[src/rtl/prog_pkg.sv]
`default_nettype none
// ============================================================================
// Module      : prog_pkg
// Description : Shared constants, FSM state type and CRC-8 step function for
//               the programmed-word readback block. The CRC state exists only
//               when READBACK_CRC_EN is defined.
// Revision    : 1.0 - initial release
// ============================================================================
package prog_pkg;

    localparam int         DEF_NUM_BITS = 104;
    localparam logic [7:0] DEF_RB_CMD   = 8'hA5;
    localparam logic [7:0] CRC_POLY     = 8'h07;

`ifdef READBACK_CRC_EN
    typedef enum logic [2:0] {
        ST_IDLE = 3'd0,
        ST_CMD  = 3'd1,
        ST_SEND = 3'd2,
        ST_CRC  = 3'd3,
        ST_DONE = 3'd4
    } rb_state_t;
`else
    typedef enum logic [2:0] {
        ST_IDLE = 3'd0,
        ST_CMD  = 3'd1,
        ST_SEND = 3'd2,
        ST_DONE = 3'd4
    } rb_state_t;
`endif

    // One bit of an MSB-first serial CRC-8 (shift left, feedback into the poly).
    function automatic logic [7:0] crc8_step(input logic [7:0] crc, input logic din);
        logic w_fb;
        w_fb = crc[7] ^ din;
        return {crc[6:0], 1'b0} ^ (w_fb ? CRC_POLY : 8'h00);
    endfunction

endpackage
`default_nettype wire

[src/rtl/crc8_serial.sv]
`default_nettype none
// ============================================================================
// Module      : crc8_serial
// Description : Bit-serial CRC-8 accumulator with synchronous clear and enable.
// Revision    : 1.0 - initial release
// ============================================================================
module crc8_serial
    import prog_pkg::*;
(
    input  logic       clk,
    input  logic       reset,
    input  logic       clr,
    input  logic       en,
    input  logic       din,
    output logic [7:0] crc
);

    always_ff @(posedge clk or negedge reset) begin
        if (!reset) begin
            crc <= 8'h00;
        end else if (clr) begin
            crc <= 8'h00;
        end else if (en) begin
            crc <= crc8_step(crc, din);
        end
    end

endmodule
`default_nettype wire

[src/rtl/prog_readback.sv]
`default_nettype none
// ============================================================================
// Module      : prog_readback
// Description : Serial readback of the programmed word. A command byte on SDI
//               selects readback; the snapshotted word is shifted out on SDO
//               LSB first. Define READBACK_CRC_EN to append a CRC-8 trailer.
// Revision    : 1.0 - initial release
// ============================================================================
module prog_readback
    import prog_pkg::*;
#(
    parameter int         NUM_BITS = DEF_NUM_BITS,
    parameter logic [7:0] RB_CMD   = DEF_RB_CMD
) (
    input  logic                SCLK,
    input  logic                reset,
    input  logic                CS,
    input  logic                SDI,
    input  logic [NUM_BITS-1:0] prog_data,
    output logic                SDO,
    output logic                SDO_OE,
    output logic                rb_busy
);

    localparam logic [6:0] c_last_bit = 7'(NUM_BITS - 1);
    localparam logic [6:0] c_last_cmd = 7'd7;

    rb_state_t           r_state;
    rb_state_t           w_state_nxt;
    logic [6:0]          r_cnt;
    logic [6:0]          w_cnt_nxt;
    logic [7:0]          r_cmd;
    logic [7:0]          w_cmd_nxt;
    logic [7:0]          w_cmd_shift;
    logic [NUM_BITS-1:0] r_tx;
    logic [NUM_BITS-1:0] w_tx_nxt;
    logic                r_sdo;
    logic                w_sdo_nxt;
    logic                w_busy;

`ifdef READBACK_CRC_EN
    localparam logic [6:0] c_last_crc = 7'd7;

    logic       w_crc_clr;
    logic       w_crc_en;
    logic       w_crc_din;
    logic [7:0] w_crc;

    crc8_serial u_crc8_serial (
        .clk   (SCLK),
        .reset (reset),
        .clr   (w_crc_clr),
        .en    (w_crc_en),
        .din   (w_crc_din),
        .crc   (w_crc)
    );

    assign w_crc_clr = CS || (r_state == ST_IDLE);
    assign w_busy    = (r_state == ST_SEND) || (r_state == ST_CRC);
`else
    assign w_busy    = (r_state == ST_SEND);
`endif

    assign w_cmd_shift = {SDI, r_cmd[7:1]};

    // State register plus datapath registers; all cleared by the async reset.
    always_ff @(posedge SCLK or negedge reset) begin
        if (!reset) begin
            r_state <= ST_IDLE;
            r_cnt   <= 7'd0;
            r_cmd   <= 8'h00;
            r_tx    <= '0;
            r_sdo   <= 1'b0;
        end else begin
            r_state <= w_state_nxt;
            r_cnt   <= w_cnt_nxt;
            r_cmd   <= w_cmd_nxt;
            r_tx    <= w_tx_nxt;
            r_sdo   <= w_sdo_nxt;
        end
    end

    always_comb begin
        w_state_nxt = r_state;
        w_cnt_nxt   = r_cnt;
        w_cmd_nxt   = r_cmd;
        w_tx_nxt    = r_tx;
        w_sdo_nxt   = 1'b0;
`ifdef READBACK_CRC_EN
        w_crc_en    = 1'b0;
        w_crc_din   = 1'b0;
`endif

        if (CS) begin
            // Deselected edge: drop every trace of the previous frame.
            w_state_nxt = ST_IDLE;
            w_cnt_nxt   = 7'd0;
            w_cmd_nxt   = 8'h00;
            w_tx_nxt    = '0;
        end else begin
            case (r_state)
                ST_IDLE: begin
                    w_cmd_nxt   = w_cmd_shift;
                    w_cnt_nxt   = 7'd1;
                    w_state_nxt = ST_CMD;
                end

                ST_CMD: begin
                    w_cmd_nxt = w_cmd_shift;
                    w_cnt_nxt = r_cnt + 7'd1;
                    if (r_cnt == c_last_cmd) begin
                        if (w_cmd_shift == RB_CMD) begin
                            // Snapshot edge: bit 0 goes out now, the rest is held here.
                            w_tx_nxt    = prog_data >> 1;
                            w_sdo_nxt   = prog_data[0];
                            w_cnt_nxt   = 7'd0;
                            w_state_nxt = ST_SEND;
`ifdef READBACK_CRC_EN
                            w_crc_en    = 1'b1;
                            w_crc_din   = prog_data[0];
`endif
                        end else begin
                            w_state_nxt = ST_DONE;
                        end
                    end
                end

                ST_SEND: begin
                    if (r_cnt == c_last_bit) begin
`ifdef READBACK_CRC_EN
                        w_tx_nxt    = {{(NUM_BITS-7){1'b0}}, w_crc[7:1]};
                        w_sdo_nxt   = w_crc[0];
                        w_cnt_nxt   = 7'd0;
                        w_state_nxt = ST_CRC;
`else
                        w_state_nxt = ST_DONE;
`endif
                    end else begin
                        w_sdo_nxt = r_tx[0];
                        w_tx_nxt  = r_tx >> 1;
                        w_cnt_nxt = r_cnt + 7'd1;
`ifdef READBACK_CRC_EN
                        w_crc_en  = 1'b1;
                        w_crc_din = r_tx[0];
`endif
                    end
                end

`ifdef READBACK_CRC_EN
                ST_CRC: begin
                    if (r_cnt == c_last_crc) begin
                        w_state_nxt = ST_DONE;
                    end else begin
                        w_sdo_nxt = r_tx[0];
                        w_tx_nxt  = r_tx >> 1;
                        w_cnt_nxt = r_cnt + 7'd1;
                    end
                end
`endif

                ST_DONE: begin
                    w_state_nxt = ST_DONE;
                end

                default: begin
                    w_state_nxt = ST_IDLE;
                    w_cnt_nxt   = 7'd0;
                end
            endcase
        end
    end

    assign SDO     = r_sdo;
    assign rb_busy = w_busy;
    // Pad enable is gated by CS directly so it releases without waiting for an edge.
    assign SDO_OE  = !CS && w_busy;

endmodule
`default_nettype wire

[config.mk]
export PLATFORM = ihp-sg13g2
export DESIGN_NAME = prog_readback
export DESIGN_NICKNAME = d
export VERILOG_FILES = /design/src/rtl/prog_pkg.sv /design/src/rtl/crc8_serial.sv /design/src/rtl/prog_readback.sv
export SDC_FILE = /design/constraint.sdc
export NUM_CORES = 1
export LEC_CHECK = 0
export BUFFER_PORTS_ARGS = -buffer_cell sg13g2_buf_2
export CAP_MARGIN = 20
export CELL_PAD_IN_SITES_DETAIL_PLACEMENT = 0
export CELL_PAD_IN_SITES_GLOBAL_PLACEMENT = 1
export CORE_UTILIZATION = 30
export CTS_CLUSTER_DIAMETER = 80
export DETAILED_ROUTE_END_ITERATION = 10
export PLACE_DENSITY = 0.54
export SYNTH_ARGS = -nofsm -noshare
export SYNTH_HDL_FRONTEND = slang
export SYNTH_SLANG_ARGS = --single-unit
[constraint.sdc]
create_clock -name SCLK -period 1.5 [get_ports SCLK]
set_input_delay 0.225 -clock SCLK [delete_from_list [all_inputs] [get_ports SCLK]]
set_output_delay 0.225 -clock SCLK [all_outputs]
set_load 0.05 [all_outputs]
=== Yosys cells after proc, flatten, opt, wreduce, memory -nomap -nowiden ===
Cells that the tools add are included.

* Input port bits: 108
* Word-level logic and storage cells: 48
* Bits in registers: 123
* Output and inout bits: 3

* Equal/unequal tests: 11
* $add $sub $neg: 1
* Mux-type cells: 22
* Reduce and logical (&&, ||, !) cells: 9

{| class="wikitable"
|+ Operators with widths
! cell !! count
|-
| 104-bit two-way mux || 4
|-
| 104-bit one-hot mux with 2 select lines || 1
|-
| 7-bit two-way mux || 4
|-
| 7-bit one-hot mux with 4 select lines || 1
|-
| 8-bit two-way mux || 2
|-
| 3-bit two-way mux || 4
|-
| 3-bit one-hot mux with 4 select lines || 1
|-
| 3-bit inequality test (second input constant) || 3
|-
| 8-bit == test (second input constant) || 1
|-
| 7-bit by 1-bit adder with 7-bit output (second input constant) || 1
|-
| 7-bit by 3-bit == test with 1-bit output (second input constant) || 1
|-
| 7-bit == test (second input constant) || 1
|-
| 1-bit two-way mux || 4
|-
| 2-bit AND reduction || 2
|-
| 4-bit AND reduction || 1
|-
| 3-bit by 1-bit == test with 1-bit output (second input constant) || 1
|-
| 3-bit by 2-bit == test with 1-bit output (second input constant) || 1
|-
| 3-bit == test (second input constant) || 1
|-
| 3-bit zero test || 1
|-
| 3-bit by 2-bit inequality test with 1-bit output (second input constant) || 1
|-
| 3-bit nonzero test || 1
|-
| 2-bit inequality test (second input constant) || 1
|-
| 1-bit one-hot mux with 2 select lines || 1
|-
| 2-bit nonzero test || 1
|-
| 3 further kinds || 3
|}

=== Longest topological paths before layout ===
Gate-level depths: netlist of run 1.

* Depth in word-level cells: 5
* Mapped depth: 10
* Gate-level depth less buffers: 6

=== Least setup slack after synthesis of run 1 ===
No wires, ideal clock.

* Path kind: reg-to-reg
* Start point: reg r_cnt[0]
* End point: reg r_tx[10]
* Period minus slack after synthesis: 1,285 ps
* Library setup time: 121 ps
* Buffers on the path: 5
* Cell stages (with the launch flop): 11
* Required time: 1,379 ps
* Arrival time: 1,163 ps
* Slack: 215 ps
* Cell sequence: dfrbpq_1 > buf_8 > and3_2 > buf_8 > nand3b_1 > and2_2 > a221oi_1 > buf_4 > buf_16 > buf_16 > o21ai_1

* Longest elaborated chain between the ends: 3
* Elaborated cells on any way between the ends: 5
* Classes of those cells: eq/ne (4); reduce/logical (1)

{| class="wikitable"
|+ RTL lines
! element !! line !! source
|-
| from (decl) || prog_readback.sv:30 || <nowiki>logic [6:0] r_cnt;</nowiki>
|-
| from (signal assigned) || prog_readback.sv:76 || <nowiki>r_cnt <= w_cnt_nxt;</nowiki>
|-
| 7-bit == test or 7-bit by 3-bit == test with 1-bit output (tied branches) || prog_readback.sv:129, prog_readback.sv:111 ||
|-
| 3-bit inequality test (no line) || n/a ||
|-
| 4-bit AND reduction (no line) * || n/a ||
|-
| to (signal assigned) || prog_readback.sv:78 || <nowiki>r_tx <= w_tx_nxt;</nowiki>
|-
| to (decl) || prog_readback.sv:35 || <nowiki>logic [NUM_BITS-1:0] r_tx;</nowiki>
|}

Mark *: on every way between the ends. The rest lies on a longest branch, timed or not.
A chain may end at the register's enable or synchronous reset.

=== Final worst setup path of run 1 ===
* Start point: reg r_state[0]
* End point: out rb_busy

* Longest elaborated chain between the ends: 1

{| class="wikitable"
|+ RTL lines
! element !! line !! source
|-
| from (decl) || prog_readback.sv:28 || <nowiki>rb_state_t r_state;</nowiki>
|-
| from (signal assigned) || prog_readback.sv:75 || <nowiki>r_state <= w_state_nxt;</nowiki>
|-
| 3-bit by 2-bit == test with 1-bit output || prog_readback.sv:61 || <nowiki>assign w_busy = (r_state == ST_SEND);</nowiki>
|-
| to (decl) || prog_readback.sv:22 || <nowiki>output logic rb_busy</nowiki>
|}

Every way passes these cells.

==> impl_metrics.yaml, run 1 <==
status:
  status: "finished, violations left"
  violations: "max-fanout violations"
clock_tree:
  clockBufferDepth: 3
  cts_max_level: 5
  cts_sinks: 121
  cts_tree: "built"
  path_clk_slew_ps: 30
  root_buffer: "buf_8"
  numCtsBuffers: 49
  clock_latency_ps: 370
synthesis:
  synthesis.nets: 818
  synth_cell_types: 31
  netlist_area_sq_um: 12500
  synth-seq-cells: 121
  synth_top_area_share_pct: 47.4
  syn_inst: 710
  synth_common_cells: "dfrbpq_1 (121), o21ai_1 (114), inv_1 (109)"
  ys_top_cells_by_area: "dfrbpq_1 (47%), mux2_1 (15%), nand4_1 (9.3%)"
  ys_warn_count: 1
  ys.flop_type: "dfrbpq_1"
  yosysMostFrequentCell: "dfrbpq_1"
  seq_area_frac_synth_pct: 47.4
  yosysTopAreaCell: "dfrbpq_1"
  syn_avg_cell_area_sq_um: 17.6
setup_path:
  start_kind: "flop"
  critPathMaxFanout: 8
  end_kind: "output pin"
  crit_chain: "nor2_2 -> nand2_2 -> inv_4 -> buf_8 -> buf_2 -> buf_8"
  critical_path_required_ps: 1270
  worst-path-buf-inv: 4
  critical_path_class: "reg2out"
  slowest_stage: "dfrbpq_2"
  worstPathArrival_ps: 1180
  cpMostUsedCell: "buf_8"
  slowest_delay_ps: 210
  path_delay_family: "buffers and inverters"
detailed_routing:
  ant_nets: 0
  vias: 5808
  drc_errors: 0
  wire_per_inst_um: 28.9
  drtIter0Drc: 343
  wl_metal2_um: 13900
  dr_wl_metal4_um: 353
  wl_metal3_um: 13200
  first_pass_iters: 4
  drt-vias-per-instance: 6.13
  wl_um: 27400
floorplanning:
  die_h_um: 239
  taps: 0
  fp.coreArea_sq_um: 40800
  die-area_sq_um: 57200
  initial_core_util_pct: 30.7
  num_io_pins: 111
  die_w_um: 239
  rows: 53
sta:
  timing.fmax_mhz: 710
  slew_headroom_pct: 87.0
  fin_tns_setup_ps: 0
  worst_clock_skew_ps: 4.91
  tightest_slew_ps: 326
  period_share_pct: 93.9
  hold_viol: 0
  finalMaxSlewViolations: 0
  layout_min_cycle_time_ps: 1410
  holdWs_ps: 50.0
  setup_violations: 0
  fanout_violations: 1
grt:
  grt-ovfl-total: 0
  grt_pass1_wl_um: 42600
  grt_use_total_pct: 6.40
  antenna_found_initial: 0
  first_global_vias: 6305
  grt_max_degree: 17
cells_and_area:
  multi_input_area_sq_um: 4850
  fill_cells: 2568
  drive_gt1_share_pct: 24.6
  seqCellArea_sq_um: 5930
  syn_to_final_growth_pct: 23.7
  n_antenna_cell: 0
  final_core_util_pct: 37.9
  nNetsFinal: 1051
power_and_ir_drop:
  cellPowerDensity_nw_per_um2: 601
  finalPower_uw: 9290
  p_leak_uw: 1.68
  peakVddDrop_mv: 6.86
placement:
  dp_hpwl_um: 20800
  place.port_buffers: 110
  globalplace.congestion: 0.520
flow_run:
  maxCapViolCount: 0
min_path:
  hold_class: "in2reg"
==> sequential cells by signal, summed over array words and instances (netlist names) <==
register  cells
SDO           1
r_cnt         7
r_state       3
r_cmd         7
r_tx        103
==> kinds of logic (layout without fill, tap and decap cells) <==
family                 count (synthesis)  in the layout  synth area share [%]
XOR/XNOR                               2              2                 0.232
AND/OR/NAND/NOR                      170            170                  13.8
flip-flops                           121            121                  47.4
buffers and inverters                180            418                  13.8
multiplexers                         102            102                  14.8
AO/OA/AOI/OAI                        135            135                  10.0
==> cell type report <==
| class | count | share of cell area [%] |
|---|---|---|
| Clock inverter | 7 | 0.246 |
| Timing Repair Buffer | 252 | 16.4 |
| Inverter | 110 | 3.91 |
| Multi-Input combinational cell | 409 | 31.4 |
| Sequential cell | 121 | 38.4 |
| Clock buffer | 49 | 9.73 |
==> worst min-delay path: stages <==
cell and delay (ps):
buf_2 60, nand4_1 40, o21ai_1 40
==> metal layers <==
metal / GRT usage [%] / up-vias / share of wire (%)
Metal1: - / 3046 / -
Metal2: 14.9 / 2677 / 51
Metal3: 11.1 / 85 / 48
Metal4: 0.0153 / 0 / 1.3
Metal5: 0 / - / 0
==> power by group <==
part / total [uW] / switching (uW) / internal (uW)
logic: 460 / 236 / 224
registers: 4390 / 7.48 / 4380
clock network: 4440 / 1270 / 3170
total: 9290 / 1510 / 7780
==> final timing paths <==
kind	start	to	slack, ps	cells after the start
setup / recovery	r_state[0]	rb_busy	90	6
hold / removal	prog_data[103]	r_tx[102]	50	3
setup reg to reg	r_cnt[2]	r_tx[86]	120	9
hold reg to reg	r_tx[82]	r_tx[82]	290	2
max in group asynchronous	reset	r_tx[63]	880	3
min in group asynchronous	reset	r_tx[89]	130	1
==> cell usage in the layout (no fill, tap or decap), types with 3 or more instances in the layout <==
cell | Yosys | routed
a21o_1 | 3 | 3
a21oi_1 | 13 | 13
a22oi_1 | 3 | 3
and3_1 | 3 | 3
buf_1 | 21 | 82
buf_16 | 8 | 16
buf_2 | 23 | 133
buf_4 | 3 | 15
buf_8 | 15 | 54
dfrbpq_1 | 121 | 118
dfrbpq_2 | 0 | 3
inv_1 | 109 | 116
mux2_1 | 102 | 102
nand2_1 | 22 | 22
nand3_1 | 6 | 6
nand4_1 | 107 | 107
nor2_1 | 10 | 10
nor2_2 | 5 | 5
nor3_1 | 4 | 4
o21ai_1 | 114 | 114
==> metrics by stage <==
stage          cell area (sq um)  setup WS [ps]  instances
6_report                   15500           91.9        948
2_1_floorplan              12500            215        710
4_1_cts                    15300           5.73        943
3_5_place_dp               13700          -44.4        885
3_3_place_gp               13700          -62.8        884
5_1_grt                    15500        -0.0936        948
==> timing repair <==
item / 4_1_cts / 5_1_grt
pin swaps: 1 / 10
hold buffers: 1 / 0
endpoints found under the hold margin: 1 / 0
setup buffers: 1 / 5
resized for setup: 3 / 29
setup endpoints to repair: 16 / 97
Note: power is estimated with default switching activity, not from simulation.
==> run 2, diff against run 1 <==
--- a/config.mk
+++ b/config.mk
@@ -7,12 +7,10 @@
 export LEC_CHECK = 0
 export BUFFER_PORTS_ARGS = -buffer_cell sg13g2_buf_2
 export CAP_MARGIN = 20
-export CELL_PAD_IN_SITES_DETAIL_PLACEMENT = 0
-export CELL_PAD_IN_SITES_GLOBAL_PLACEMENT = 1
 export CORE_UTILIZATION = 30
 export CTS_CLUSTER_DIAMETER = 80
 export DETAILED_ROUTE_END_ITERATION = 10
-export PLACE_DENSITY = 0.54
+export PLACE_DENSITY = 0.46
 export SYNTH_ARGS = -nofsm -noshare
 export SYNTH_HDL_FRONTEND = slang
 export SYNTH_SLANG_ARGS = --single-unit
==> impl_metrics.yaml, run 2 (same netlist as run 1, synthesis figures left out) <==
clock_tree:
  cts_max_level: 5
  cts_tree: "built"
  path_clk_slew_ps: 20
  root_buffer: "buf_8"
  numCtsBuffers: 49
  clockBufferDepth: 3
  cts_sinks: 121
  cts_hold_buf: 0
  clock_latency_ps: 370
cells_and_area:
  multi_input_area_sq_um: 4850
  largest-register: "r_tx"
  drive_gt1_share_pct: 24.9
  fill_cells: 2578
  largest_reg_flops: 103
  n_antenna_cell: 0
  postLayoutCellArea_sq_um: 15600
  syn_to_final_growth_pct: 24.6
  largest_registers: "r_tx (103), r_cmd (7), r_cnt (7)"
  final_common_cell: "buf_2"
  final_cells: 950
  layout_common_cells: "buf_2 (131), dfrbpq_1 (119), inv_1 (116)"
  seqCellArea_sq_um: 5930
  nNetsFinal: 1053
sta:
  worst_clock_skew_ps: 7.48
  hold_viol: 0
  finalMaxSlewViolations: 0
  grt_setup_unrepaired: "yes"
  holdWs_ps: 37.3
  layout_min_cycle_time_ps: 1400
  slew_headroom_pct: 87.5
  setup_violations: 0
  timing.fmax_mhz: 712
  period_share_pct: 93.6
  fanout_violations: 1
  tightest_slew_ps: 312
floorplanning:
  rows: 53
  die_w_um: 239
  die-area_sq_um: 57200
  taps: 0
  initial_core_util_pct: 30.7
  num_io_pins: 111
  fp.coreArea_sq_um: 40800
  die_h_um: 239
grt:
  first_global_vias: 6240
  grt_pass1_wl_um: 40500
  grt-ovfl-total: 0
  grt_use_total_pct: 6.10
  grt_max_degree: 17
  antenna_found_initial: 0
detailed_routing:
  ant_nets: 0
  drc_errors: 0
  wl_um: 25600
  vias: 5602
  wire_per_inst_um: 27.0
  drt-vias-per-instance: 5.90
  drtIter0Drc: 265
  first_pass_iters: 4
setup_path:
  end_kind: "output pin"
  worstPathArrival_ps: 1180
  critical_path_required_ps: 1270
  slowest_stage: "dfrbpq_2"
  ff2ff_setup_slack_ps: 100
  critical_path_class: "reg2out"
  crit_chain: "nor2_2 -> buf_1 -> nand3_1 -> buf_1 -> inv_1 -> buf_4"
  start_kind: "flop"
  reg2reg_from: "r_cmd[6]"
  worstReg2RegEnd: "r_tx[24]"
  slowest_delay_ps: 200
  cpMostUsedCell: "buf_1"
  critPathMaxFanout: 4
  worst-r2r-cell-count: 10
placement:
  dp_hpwl_um: 19500
  dp.cells: 885
  globalplace.congestion: 0.523
  place.port_buffers: 110
  place_area_sq_um: 13900
min_path:
  worstHoldPathCells: 3
  hold_class: "in2reg"
  hp-start: "prog_data[103]"
  min_to: "r_tx[102]"
power_and_ir_drop:
  cellPowerDensity_nw_per_um2: 597
  finalPower_uw: 9300
  peakVddDrop_mv: 15.9
  p_leak_uw: 1.68
status:
  status: "finished, violations left"
  violations: "max-fanout violations"
flow_run:
  maxCapViolCount: 0
run 2: changes by cell type in the layout (fill, tap and decap cells not counted), sizes merged:
cell         delta
buf             +3
dlygate4sd3     -1
run 2: layout make-up:
| type | instances | area share (%) |
|---|---|---|
| inverter | 110 | 3.85 |
| timing repair buffer | 254 | 17.0 |
| clock buffer | 49 | 9.65 |
| sequential | 121 | 38.1 |
| clock inverter | 7 | 0.244 |
| multi-input combinational | 409 | 31.1 |
run 2: report_power, final:
group	total [uW]	switching, uW	internal [uW]
Combinational	468	233	235
Sequential	4390	6.40	4380
Clock	4440	1270	3170
Total	9300	1510	7790
run 2: metal layers:
layer	wire, um	track usage [%]	vias up
Metal1	-	-	3046
Metal2	13000	14.2	2516
Metal3	12400	10.5	40
Metal4	195	0	0
Metal5	0	0	-
run 2: per-stage QoR:
stage	setup slack (ps)	util (%)	setup TNS, ps
global placement	-57.1	34.0	-1560
CTS	15.1	37.9	0
floorplan	215	-	0
detailed placement	-85.5	34.0	-3720
finish	96.2	38.2	0
global route	-31.1	38.2	-360
run 2: repair_timing:
| item | CTS | global route |
|---|---|---|
| setup buffers | 2 | 7 |
| pin swaps | 2 | 9 |
| endpoints found under the setup margin | 57 | 97 |
| gates resized for setup | 4 | 16 |
run 2: critical path: cells and delay by family (launching register included):
kind,cells,cell delay [ps]
flops,1,200
simple gates,2,200
buf+inv,4,430
run 2: worst max path at each step:
stage,startpoint,to,slack (ps),cells after the start
2_1_floorplan,r_cnt[0],r_tx[10],220,10
3_3_place_gp,SDI,r_tx[55],-60,9
3_5_place_dp,SDI,r_tx[55],-90,9
4_1_cts,r_cmd[3],r_tx[17],20,9
5_1_grt,r_cmd[3],r_tx[54],-30,9
6_report,r_state[0],SDO_OE,100,6
==> run 3, diff against run 2 <==
==> constraint.sdc (replaced) <==
create_clock -name SCLK -period 1.5 [get_ports SCLK]
set_input_delay 0.3 -clock SCLK [delete_from_list [all_inputs] [get_ports SCLK]]
set_output_delay 0.3 -clock SCLK [all_outputs]
set_load 0.05 [all_outputs]
==> impl_metrics.yaml, run 3 (same netlist as run 1, synthesis figures left out) <==
cells_and_area:
  nNetsFinal: 1051
  final_core_util_pct: 38.4
  n_antenna_cell: 0
  syn_to_final_growth_pct: 25.1
  largest-register: "r_tx"
  layout_common_cells: "buf_2 (136), dfrbpq_1 (118), inv_1 (116)"
  final_cells: 948
  fill_cells: 2613
  largest_reg_flops: 103
  drive_gt1_share_pct: 25.6
  largest_registers: "r_tx (103), r_cmd (7), r_cnt (7)"
  final_common_cell: "buf_2"
detailed_routing:
  drtIter0Drc: 263
  wl_metal3_um: 12700
  first_pass_iters: 4
  ant_nets: 0
  vias: 5600
  dr_wl_metal4_um: 172
  wire_per_inst_um: 27.2
  wl_metal2_um: 13000
  drt-vias-per-instance: 5.91
  wl_um: 25800
  drc_errors: 0
grt:
  grt-ovfl-total: 0
  grt_use_total_pct: 6.19
  first_global_vias: 6345
  grt_pass1_wl_um: 41200
  antenna_found_initial: 0
  grt_max_degree: 17
sta:
  timing.fmax_mhz: 718
  tightest_slew_ps: 301
  setup_violations: 0
  layout_min_cycle_time_ps: 1390
  holdWs_ps: 92.3
  hold_viol: 0
  grt_setup_unrepaired: "no"
  worst_clock_skew_ps: 3.72
  finalMaxSlewViolations: 0
  slew_headroom_pct: 88.0
  fanout_violations: 1
  period_share_pct: 92.8
  fin_tns_setup_ps: 0
placement:
  dp_hpwl_um: 19800
  place.port_buffers: 110
  dp.cells: 890
  globalplace.congestion: 0.523
setup_path:
  start_kind: "flop"
  slowest_delay_ps: 210
  cpMostUsedCell: "buf_1"
  worstReg2RegEnd: "r_tx[97]"
  critPathLaunch: "r_cnt[1]"
  critical_path_class: "reg2reg"
  ff2ff_setup_slack_ps: 110
  worst-path-buf-inv: 3
  reg2reg_from: "r_cnt[1]"
  critical_path_required_ps: 1740
  slowest_stage: "dfrbpq_1"
  path_delay_family: "simple AND/OR/NAND/NOR gates"
  worstPathArrival_ps: 1640
  path_depth: 8
  worst-r2r-cell-count: 8
  critPathMaxFanout: 7
  crit_chain: "and3_2 -> nand3b_1 -> and2_2 -> a221oi_1 -> buf_1 -> buf_2 -> buf_1 -> o21ai_1"
  end_kind: "flop"
clock_tree:
  cts_max_level: 5
  clockBufferDepth: 3
  clock_latency_ps: 370
  numCtsBuffers: 49
  cts_sinks: 121
  cts_tree: "built"
  root_buffer: "buf_8"
  path_clk_slew_ps: 20
status:
  violations: "max-fanout violations"
  status: "finished, violations left"
floorplanning:
  initial_core_util_pct: 30.7
  num_io_pins: 111
  rows: 53
  die-area_sq_um: 57200
  fp.coreArea_sq_um: 40800
  taps: 0
  die_w_um: 239
  die_h_um: 239
power_and_ir_drop:
  cellPowerDensity_nw_per_um2: 594
  peakVddDrop_mv: 8.81
  p_leak_uw: 1.67
min_path:
  hold_class: "in2reg"
  min_to: "SDO"
  worstHoldPathCells: 2
  hp-start: "CS"
flow_run:
  maxCapViolCount: 0
## run 3: changes by cell type in the layout (fill, tap and decap cells not counted)
cell	previous run	this run
buf_1	80	73
buf_16	16	17
buf_2	131	136
buf_4	14	10
buf_8	62	65
dfrbpq_1	119	118
dfrbpq_2	2	3
## run 3: final cells by class
cell class	instances	area (sq um)	area share (%)
Sequential cell	121	5930	37.9
Multi-Input combinational cell	409	4850	31.0
Timing Repair Buffer	252	2710	17.3
Clock buffer	49	1500	9.62
Inverter	110	601	3.84
Clock inverter	7	38.1	0.244
## run 3: worst max-delay path by stage
stage / end
4_1_cts: rb_busy
6_report: r_tx[97]
2_1_floorplan: r_tx[10]
3_5_place_dp: r_tx[38]
5_1_grt: SDO_OE
3_3_place_gp: r_tx[96]
## run 3: power breakdown
group / switching [uW] / internal [uW] / total, uW
clock: 1270 / 3170 / 4440
sequential: 6.31 / 4380 / 4390
combinational: 232 / 230 / 462
total: 1510 / 7780 / 9290
## run 3: routing by layer
metal | vias up | share of wire (%) | GRT usage (%)
Metal3 | 41 | 49 | 11.0
Metal1 | 3048 | - | -
Metal5 | - | 0 | 0
Metal2 | 2511 | 50 | 14.0
Metal4 | 0 | 0.67 | 0
## run 3: timing repair
item / CTS / global route
setup buffers: 2 / 0
resized for setup: 1 / 7
hold buffers: 0 / 0
gates cloned: 0 / 0
endpoints found under the setup margin: 2 / 14
pin swaps: 1 / 2
## run 3: through the flow
step	total power, uW	worst slack (ps)	instance area [sq um]
after floorplan	4680	179	12500
after global placement	4890	-24.9	14100
after detailed placement	4890	-30.7	14100
after CTS	9340	3.13	15600
after global routing	9580	0.753	15600
final	9290	108	15600
